<file path="src/rtl/cdc_pkg.sv">
// cdc_pkg: shared state type and defaults for the four-phase handshake source
package cdc_pkg;
  typedef enum logic [1:0] {IDLE, REQ_HI, WAIT_LO} cdc_hs_state_e;
  localparam int CDC_HS_TIMEOUT_DEF = 1024;
endpackage

</file>
<file path="src/rtl/cdc_sync_2ff.sv">
// cdc_sync_2ff: two-flop level synchroniser with asynchronous active-low clear
module cdc_sync_2ff (
  input  logic clock,
  input  logic arst_n,
  input  logic din,
  output logic dout
);
  logic meta;
  always_ff @(posedge clock or negedge arst_n)
    if (!arst_n) {dout, meta} <= 2'b00;
    else {dout, meta} <= {meta, din};
endmodule

</file>
<file path="src/rtl/cdc_hs_src.sv">
// cdc_hs_src: four-phase req/ack source side; CDC_HS_TIMEOUT_EN adds a per-phase watchdog
module cdc_hs_src
  import cdc_pkg::*;
#(
  parameter int DATA_W      = 8,
  parameter int TIMEOUT_CYC = CDC_HS_TIMEOUT_DEF
) (
  input  logic              clock,
  input  logic              arst,
  input  logic              src_valid,
  input  logic [DATA_W-1:0] src_data,
  output logic              src_ready,
  output logic              req_o,
  output logic [DATA_W-1:0] data_o,
  input  logic              ack_i,
  output logic              done_o,
  output logic              err_o
);
  cdc_hs_state_e state;
  logic ack_s;
  cdc_sync_2ff u_ack_sync (
    .clock (clock),
    .arst_n(~arst),
    .din   (ack_i),
    .dout  (ack_s)
  );
  assign src_ready = state == IDLE && !ack_s;
`ifdef CDC_HS_TIMEOUT_EN
  localparam int CW = $clog2(TIMEOUT_CYC);
  logic [CW-1:0] cnt;
  logic tmo;
  assign tmo = state != IDLE && cnt == CW'(TIMEOUT_CYC - 1);
`else
  assign err_o = 1'b0;
`endif
  always_ff @(posedge clock or posedge arst)
    if (arst) begin
      state  <= IDLE;
      req_o  <= 1'b0;
      data_o <= '0;
      done_o <= 1'b0;
`ifdef CDC_HS_TIMEOUT_EN
      err_o  <= 1'b0;
      cnt    <= '0;
`endif
    end else begin
      done_o <= 1'b0;
`ifdef CDC_HS_TIMEOUT_EN
      err_o  <= 1'b0;
      cnt    <= (state == IDLE) ? '0 : cnt + 1'b1;
      if (tmo) begin
        state <= IDLE;
        req_o <= 1'b0;
        err_o <= 1'b1;
        cnt   <= '0;
      end else
`endif
      case (state)
        IDLE:
          if (src_valid && src_ready) begin
            data_o <= src_data;
            req_o  <= 1'b1;
            state  <= REQ_HI;
          end
        REQ_HI:
          if (ack_s) begin
            req_o <= 1'b0;
            state <= WAIT_LO;
`ifdef CDC_HS_TIMEOUT_EN
            cnt   <= '0;
`endif
          end
        WAIT_LO:
          if (!ack_s) begin
            state  <= IDLE;
            done_o <= 1'b1;
          end
        default: state <= IDLE;
      endcase
    end
endmodule

</file>
<file path="config.mk">
export PLATFORM = asap7
export DESIGN_NAME = cdc_hs_src
export DESIGN_NICKNAME = d
export VERILOG_FILES = /design/src/rtl/cdc_pkg.sv /design/src/rtl/cdc_sync_2ff.sv /design/src/rtl/cdc_hs_src.sv
export SDC_FILE = /design/constraint.sdc
export NUM_CORES = 1
export LEC_CHECK = 0
export BUFFER_PORTS_ARGS = -buffer_cell BUFx2_ASAP7_75t_R
export CAP_MARGIN = 20
export CORE_MARGIN = 1.5
export CORE_UTILIZATION = 40
export CORNER = TC
export CTS_CLUSTER_SIZE = 8
export DETAILED_ROUTE_END_ITERATION = 8
export PLACE_DENSITY = 0.74
export SLEW_MARGIN = 20
export SYNTH_ARGS = -nofsm -noshare
export SYNTH_HDL_FRONTEND = slang
export SYNTH_SLANG_ARGS = --single-unit
</file>
<file path="constraint.sdc">
# times in ps, capacitances in fF
create_clock -name clock -period 429 [get_ports clock]
set_input_delay 85.8 -clock clock [delete_from_list [all_inputs] [get_ports clock]]
set_output_delay 85.8 -clock clock [all_outputs]
set_load 2 [all_outputs]
</file>
==> results.md, run 1 <==
* DP HPWL at 130 um
* Synth top area share at 0.603
* Syn_area_per_cell at 0.154 sq um
* Area growth syn-to-layout at 37.3%
* VDD IR-drop max at 3.18 mV
* Row Count at 16
* GPL Wtd Cong at 0.478
* Slew HR at 0.634
* Tmin final at 280 ps
* Post-route setup slack at 149 ps
* CTS Buf Count at 3
* CTS sink cnt at 14
* Synthesis-stage register bit count at 14
* Setup total negative slack at 0 ps
* Number of H-tree levels at 1
* CP Data Required Time at 343 ps
* Fraction of final layout cells with drive strength greater than 1 at 0.511
* Slowest cell on crit path: DFFASRHQNx1
* Fin crit share at 0.652
* Final Skew at 2.23 ps
* Worst EP arrival at 194 ps
* Unrepaired setup endpoints after global routing: false
* CTS Hold Bufs at 0
* Max-Cap Viols at 0
* Worst-margin pin slew at 117 ps
* Post-CTS Setup Repair Bufs at 0
* Place WS at 200 ps
* Core area at 20.1 sq um
* Critical path type: reg -> out
* Syn Inst Count at 57
* Fin cells at 126
* Routed WL at 161 um
* Synth top area cells: DFFASRHQNx1 60%, OA21x2 10%, OR2x2 7.9%
* Post-Synthesis Cell Area at 8.81 sq um
* Largest area contributor in the netlist: DFFASRHQNx1
* Nets at 107
* Vias in the first global route at 615
* Die height at 7.69 um
* Worst path max stage delay at 78 ps
* Critical Path Fanout Max at 6
* DR iter-0 viols at 9
* Area of the multi-input gates at 2.58 sq um
* Leakage at 0.00742 uW
* Via/cell ratio at 4.78
* Crit-path cells: AND3x1, BUFx2
* Yosys Warn Count at 1
* Power Dens Cells at 9310 nW/um^2
* First-pass GRT wire length at 265 um
* Worst min-delay path class: in -> reg
* Most common cell after layout, fill and taps aside: BUFx2
* Routed WL per cell at 1.28 um
* Final setup vio count at 0
* DR DRC count at 0
* # diodes at 0
* Gates resized, CTS repair at 0
* Distinct cells, synth at 15
* Post-synthesis sequential area ratio at 0.603
* CP Launch Type: register
* Root Buffer Master: BUFx2
* DIE AREA at 59.2 sq um
* Global route overflow at 0
* Post-DRT Antenna Nets at 0
* CTS tree: built
* Largest net degree at the start of global routing at 15
* Filler cells at 126
* Sequential Area at 5.31 sq um
* Fmax at 3570 MHz
* Clk Latency, worst-skew pair at 42 ps
* Post-layout util at 0.602
* GRT Resource Usage Total at 0.0359
* Die W at 7.69 um
* Critical Path Sink Type: output port
* Pins Over Slew Limit at 0
* Routed via count at 602
* # port buffers at 22
* Most frequent cells in the layout: 25 x BUFx2, 14 x INVx1, 14 x DFFASRHQNx1, 14 x TIEHIx1, 9 x OA21x2
* Clock Pin Slew Worst Setup and Hold Paths at 25 ps
* Placed cell count at 122
* Clk buf depth at 2
* Final Hold Fails at 0
* Starting Density at 0.439
* First drt pass iteration count at 2
* R2r setup slk at 233 ps
* Tot Pwr at 113 uW
* Status: complete, no violations
* Io pins at 24
==> per-layer routing <==
metal | GRT usage | wire (um) | up-vias
M5 | 0.0222 | 13 | 0
M2 | 0.0662 | 56 | 317
M4 | 0.0247 | 19 | 17
M7 | 0 | 0 | -
M6 | 0 | 0 | 0
M1 | - | - | 229
M3 | 0.0647 | 73 | 39
==> final cells by class <==
type,instances,share of cell area
clock buffer,4,0.0326
timing repair buffer,22,0.133
multi-input combinational,25,0.214
inverter,14,0.0507
sequential,14,0.439
tie,15,0.0543
tap,32,0.0772
==> cells by family (layout without fill, tap and decap cells) <==
kind of cell	after synthesis	in the layout	share of synthesized area
AO/OA/AOI/OAI	11	11	0.136
XOR/XNOR	1	1	0.0182
buffers and inverters	16	40	0.0944
flip-flops	14	14	0.603
other	2	15	0.00993
AND/OR/NAND/NOR	13	13	0.139
==> registers in the layout, summed over array words and instances (netlist names) <==
register,count
data_o,8
done_o,1
req_o,1
state,2
u_ack_sync.dout,1
u_ack_sync.meta,1
==> worst paths after layout <==
path,startpoint,cells after the start,endpoint
worst max-delay path,state[0],2,src_ready
worst min-delay path,ack_i,1,u_ack_sync.meta
worst max register to register,state[0],3,data_o[7]
worst min register to register,u_ack_sync.meta,1,u_ack_sync.dout
max in group asynchronous,arst,2,state[0]
min in group asynchronous,arst,2,data_o[0]
==> synth_stat cells <==
cell type    number
OR2x2             8
BUFx6f            1
BUFx2             1
OA21x2            9
AO221x2           1
XNOR2x2           1
OA211x2           1
TIELOx1           1
AND4x2            1
TIEHIx1           1
DFFASRHQNx1      14
AND3x1            2
INVx1            14
NOR2x1            1
NAND2x2           1
==> worst max-delay path, delay by kind of cell (launching register included) <==
kind,cells,cell delay (ps)
buffers and inverters,1,29
DFF,1,78
and+or+nand+nor,1,45
==> where the power goes <==
group          switching [uW]  leakage, uW  internal [uW]
clock                    12.3     0.000443           14.9
combinational            17.5      0.00443           21.3
sequential               3.16      0.00254           43.4
total                    32.9      0.00742           79.7
==> per-stage QoR <==
stage,hold WS [ps],cell area [sq um]
global placement,46.8,11.7
finish,41.5,12.1
CTS,40.8,12.1
detailed placement,47.3,11.7
global route,38.0,12.1
floorplan,46.6,9.37
Power figures use the tool's default switching activity.
==> run 2, diff against run 1 <==
- clock period: 429 -> 275 ps (I/O delays scaled with it)
==> results.md, run 2 (synthesized netlist as in run 1, its figures left out) <==
* Largest register FFs at 8
* Grt peak-use layer: M2
* Tmin final at 249 ps
* Largest net degree at the start of global routing at 15
* Critical Path Fanout Max at 6
* # port buffers at 22
* WL M3 at 70 um
* DR DRC count at 0
* Clk buf depth at 2
* Fraction of final layout cells with drive strength greater than 1 at 0.511
* Routed WL at 160 um
* CTS Hold Bufs at 0
* Clk Latency, worst-skew pair at 42 ps
* Worst EP arrival at 194 ps
* VDD IR-drop max at 4.16 mV
* Routed WL per cell at 1.27 um
* DIE AREA at 59.2 sq um
* Fmax at 4020 MHz
* M4 Routed Length at 20 um
* Io pins at 24
* Routed via count at 591
* Via/cell ratio at 4.69
* Power Dens Cells at 14500 nW/um^2
* Final Hold Fails at 0
* Filler cells at 121
* DP HPWL at 130 um
* Post-DRT Antenna Nets at 0
* Critical path type: reg -> out
* Clock Pin Slew Worst Setup and Hold Paths at 25 ps
* Nets at 107
* Status: complete, no violations
* GRT M2 Usage at 0.0668
* GRT Resource Usage Total at 0.0360
* Final hold slack at 10.6 ps
* Worst-margin pin slew at 116 ps
* Leakage at 0.00742 uW
* Number of H-tree levels at 1
* Placed Area at 11.7 sq um
* CP Launch Type: register
* CTS tree: built
* # diodes at 0
* Regs by FF count: data_o: 8 flops, state: 2 flops
* Pins Over Slew Limit at 0
* Critical Path Sink Type: output port
* Die W at 7.69 um
* Design area at 12.1 sq um
* Max-Cap Viols at 0
* First-pass GRT wire length at 263 um
* CP Data Required Time at 220 ps
* Worst min-delay path class: in -> reg
* CTS Buf Count at 3
* Area growth syn-to-layout at 37.3%
* GPL Wtd Cong at 0.478
* Fin crit share at 0.904
* Biggest register: data_o
* Global route overflow at 0
* Worst path max stage delay at 78 ps
* Die height at 7.69 um
* M4 GRT Util at 0.0254
* Global Route M3 Usage at 0.0626
* Post-CTS Setup Repair Bufs at 0
* Vias in the first global route at 595
* Most frequent cells in the layout: 25 x BUFx2, 14 x INVx1, 14 x DFFASRHQNx1, 14 x TIEHIx1, 9 x OA21x2
* Final Skew at 2.50 ps
* Final setup vio count at 0
* M2 Routed Length at 55 um
* CTS sink cnt at 14
* Row Count at 16
* Slew HR at 0.638
* Slowest cell on crit path: DFFASRHQNx1
* Unrepaired setup endpoints after global routing: false
* DR iter-0 viols at 4
* Root Buffer Master: BUFx2
* Place WS at 76.6 ps
* Post-route setup slack at 26.5 ps
* Most common cell after layout, fill and taps aside: BUFx2
* Starting Density at 0.439
* First drt pass iteration count at 2
* Setup total negative slack at 0 ps
* Gates resized, CTS repair at 0
* Crit-path cells: AND3x1, BUFx2
* Core area at 20.1 sq um
run 2: per-layer routing:
metal,vias to the layer above,share of wire
M1,229,-
M2,307,0.34
M3,39,0.44
M4,16,0.13
M5,0,0.088
M6,0,0
M7,-,0
run 2: final timing paths:
path,from,end,slack (ps),cells after the start
max,state[0],src_ready,26,2
min,ack_i,u_ack_sync.meta,11,1
max reg2reg,state[0],data_o[7],78,3
min reg2reg,u_ack_sync.meta,u_ack_sync.dout,46,1
max in group asynchronous,arst,done_o,215,2
min in group asynchronous,arst,data_o[0],34,2
run 2: through the flow:
step	total power, uW	utilization	instances
floorplan	118	-	70
global placement	134	0.583	122
detailed placement	136	0.583	122
CTS	177	0.602	126
global route	183	0.602	126
finish	176	0.602	126
run 2: cell type report:
cell class	count	area, sq um	share of cell area
multi-input cells	25	2.58	0.214
repair buffers	22	1.60	0.133
inverters	14	0.612	0.0507
flip-flops and latches	14	5.31	0.439
tie cells	15	0.656	0.0543
clock buffers	4	0.394	0.0326
well taps	32	0.933	0.0772
run 2: power breakdown:
part | switching, uW | total, uW | internal (uW)
clock network | 19.1 | 42.5 | 23.3
logic | 27.1 | 60.3 | 33.2
registers | 5.00 | 72.8 | 67.8
total | 51.3 | 176 | 124
run 2: critical path: cells and delay by family (launching register included):
family | cells | cell delay, ps
buffers and inverters | 1 | 28
and+or+nand+nor | 1 | 45
DFF | 1 | 78
==> run 3, diff against run 2 <==
- PLACE_DENSITY: 0.74 -> 0.73
- SYNTH_HIERARCHICAL: not set -> 1
- SYNTH_MINIMUM_KEEP_SIZE: not set -> 0
==> results.md, run 3 <==
* Levels on crit path at 3
* Status: complete, no violations
* Crit-path cells: BUFx3, AND3x1, BUFx2
* Worst Setup SP: state[1]
* Unrepaired setup endpoints after global routing: false
* Worst min-delay path class: in -> reg
* Place WS at 61.3 ps
* Post-Synthesis Cell Area at 10.0 sq um
* Post-CTS Setup Repair Bufs at 0
* Core area at 24.1 sq um
* Final Skew at 3.60 ps
* Row Count at 18
* Cell with the most instances after synthesis: INVx1
* Synth top area cells: DFFASRHQNx1 53%, AND5x1 9.3%, AOI21x1 9.3%
* DIE AREA at 64.1 sq um
* # diodes at 0
* Area growth syn-to-layout at 29.6%
* GRT Resource Usage Total at 0.0364
* Max-Cap Viols at 0
* Critical Path Sink Type: output port
* Distinct cells, synth at 18
* Biggest register: data_o
* Commonest cells post-synth: 20 x INVx1, 14 x DFFASRHQNx1, 8 x AND5x1, 8 x AOI21x1, 3 x INVx2
* DP HPWL at 148 um
* Syn_area_per_cell at 0.139 sq um
* Largest area contributor in the netlist: DFFASRHQNx1
* DR iter-0 viols at 26
* Cell family with most CP delay: flip-flops
* Worst EP arrival at 194 ps
* Slowest cell on crit path: DFFASRHQNx1
* Critical Path Fanout Max at 11
* Post-DRT Antenna Nets at 0
* Vias in the first global route at 655
* CP Data Required Time at 220 ps
* R2r endpoint: data_o[0]
* Regs by FF count: data_o: 8 flops, state: 2 flops
* Most common cell after layout, fill and taps aside: BUFx2
* CTS Hold Bufs at 0
* Io pins at 24
* Largest net degree at the start of global routing at 15
* Number of H-tree levels at 1
* Fraction of final layout cells with drive strength greater than 1 at 0.352
* Area of the multi-input gates at 2.77 sq um
* Slew HR at 0.628
* Power Dens Cells at 12100 nW/um^2
* Setup total negative slack at 0 ps
* Synthesis-stage register bit count at 14
* Post-synthesis sequential area ratio at 0.530
* GPL Wtd Cong at 0.470
* Most frequent cells in the layout: 25 x BUFx2, 20 x INVx1, 14 x DFFASRHQNx1, 14 x TIEHIx1
* Reg-to-Reg Start: state[0]
* Fmax at 4020 MHz
* FFs w/ async S/R, synth at 1.00
* Gates resized, CTS repair at 0
* Fin crit share at 0.905
* Syn Inst Count at 72
* Pins Over Slew Limit at 0
* Synth top area share at 0.530
* Routed via count at 667
* Reg2Reg Depth at 3
* Root Buffer Master: BUFx2
* Worst-margin pin slew at 119 ps
* Critical Path Sink: src_ready
* CP Launch Type: register
* Clk buf depth at 2
* DR DRC count at 0
* Largest register FFs at 8
* First drt pass iteration count at 3
* Die height at 8.00 um
* # port buffers at 22
* R2r setup slk at 69 ps
* VDD IR-drop max at 4.92 mV
* Nets at 119
* Yosys Warn Count at 33
* Post-route setup slack at 26.1 ps
* Routed WL at 178 um
* Die W at 8.00 um
* Clock Pin Slew Worst Setup and Hold Paths at 24 ps
* Leakage at 0.00765 uW
* Filler cells at 157
* First-pass GRT wire length at 310 um
* Tmin final at 249 ps
* Final Hold Fails at 0
* Global route overflow at 0
* Clk Latency, worst-skew pair at 41 ps
* Leading register cell type out of synthesis: DFFASRHQNx1
* Routed WL per cell at 1.26 um
* Starting Density at 0.415
* CTS sink cnt at 14
* CTS Buf Count at 3
* Via/cell ratio at 4.73
* WP buf/inv at 2
* Final setup vio count at 0
* Sequential Area at 5.31 sq um
* Critical path type: reg -> out
* Worst path max stage delay at 67 ps
* CTS tree: built
==> run 3: layout make-up <==
cell class              count  share of cell area
flip-flops and latches     14               0.409
multi-input cells          24               0.213
repair buffers             24               0.137
inverters                  25              0.0921
well taps                  36              0.0809
tie cells                  15              0.0506
clock buffers               3              0.0169
==> run 3: logic make-up after synthesis <==
kind of cell / Yosys count / synth area share
other cells: 3 / 0.0131
buf+inv: 31 / 0.180
xor+xnor: 1 / 0.0160
simple gates: 12 / 0.130
flops: 14 / 0.530
compound gates: 11 / 0.131
==> run 3: per-layer routing <==
metal  up-vias  part of all wire  global-route usage  routed length [um]
M1         275                 -                   -                   -
M2         352              0.39              0.0812                  70
M3          30              0.48              0.0651                  85
M4          10             0.084              0.0174                  15
M5           0             0.039              0.0158                   7
M6           0                 0                   0                   0
M7           -                 0                   0                   0
==> run 3: power by group <==
part	switching [uW]	total [uW]	internal (uW)
Clock	17.7	29.0	11.3
Sequential	9.45	77.2	67.8
Combinational	26.3	50.2	23.8
Total	53.5	156	103
==> run 3: worst reg2reg max path, delay by kind of cell, from the launching register on <==
kind                   cells  stage delay [ps]
AO/OA/AOI/OAI              1               23
buffers and inverters      1               15
flip-flops                 1               84
AND/OR/NAND/NOR            1               65
==> run 3: worst min path at each step <==
stage | startpoint | endpoint | cells after the start
finish | ack_i | u_ack_sync/meta | 1
global route | ack_i | u_ack_sync/meta | 1
CTS | ack_i | u_ack_sync/meta | 1
detailed placement | u_ack_sync/meta | u_ack_sync/dout | 1
global placement | u_ack_sync/meta | u_ack_sync/dout | 1
floorplan | ack_i | u_ack_sync/meta | 0
==> run 3: metrics by stage <==
| stage | cell area [sq um] | util | hold WS [ps] | total power (uW) | instances |
|---|---|---|---|---|---|
| global route | 13.0 | 0.537 | 8.86 | 163 | 141 |
| global placement | 12.8 | 0.528 | 52.8 | 129 | 138 |
| detailed placement | 12.8 | 0.528 | 53.3 | 130 | 138 |
| CTS | 13.0 | 0.537 | 11.1 | 158 | 141 |
| finish | 13.0 | 0.537 | 11.2 | 156 | 141 |
| floorplan | 10.5 | - | 44.6 | 113 | 84 |
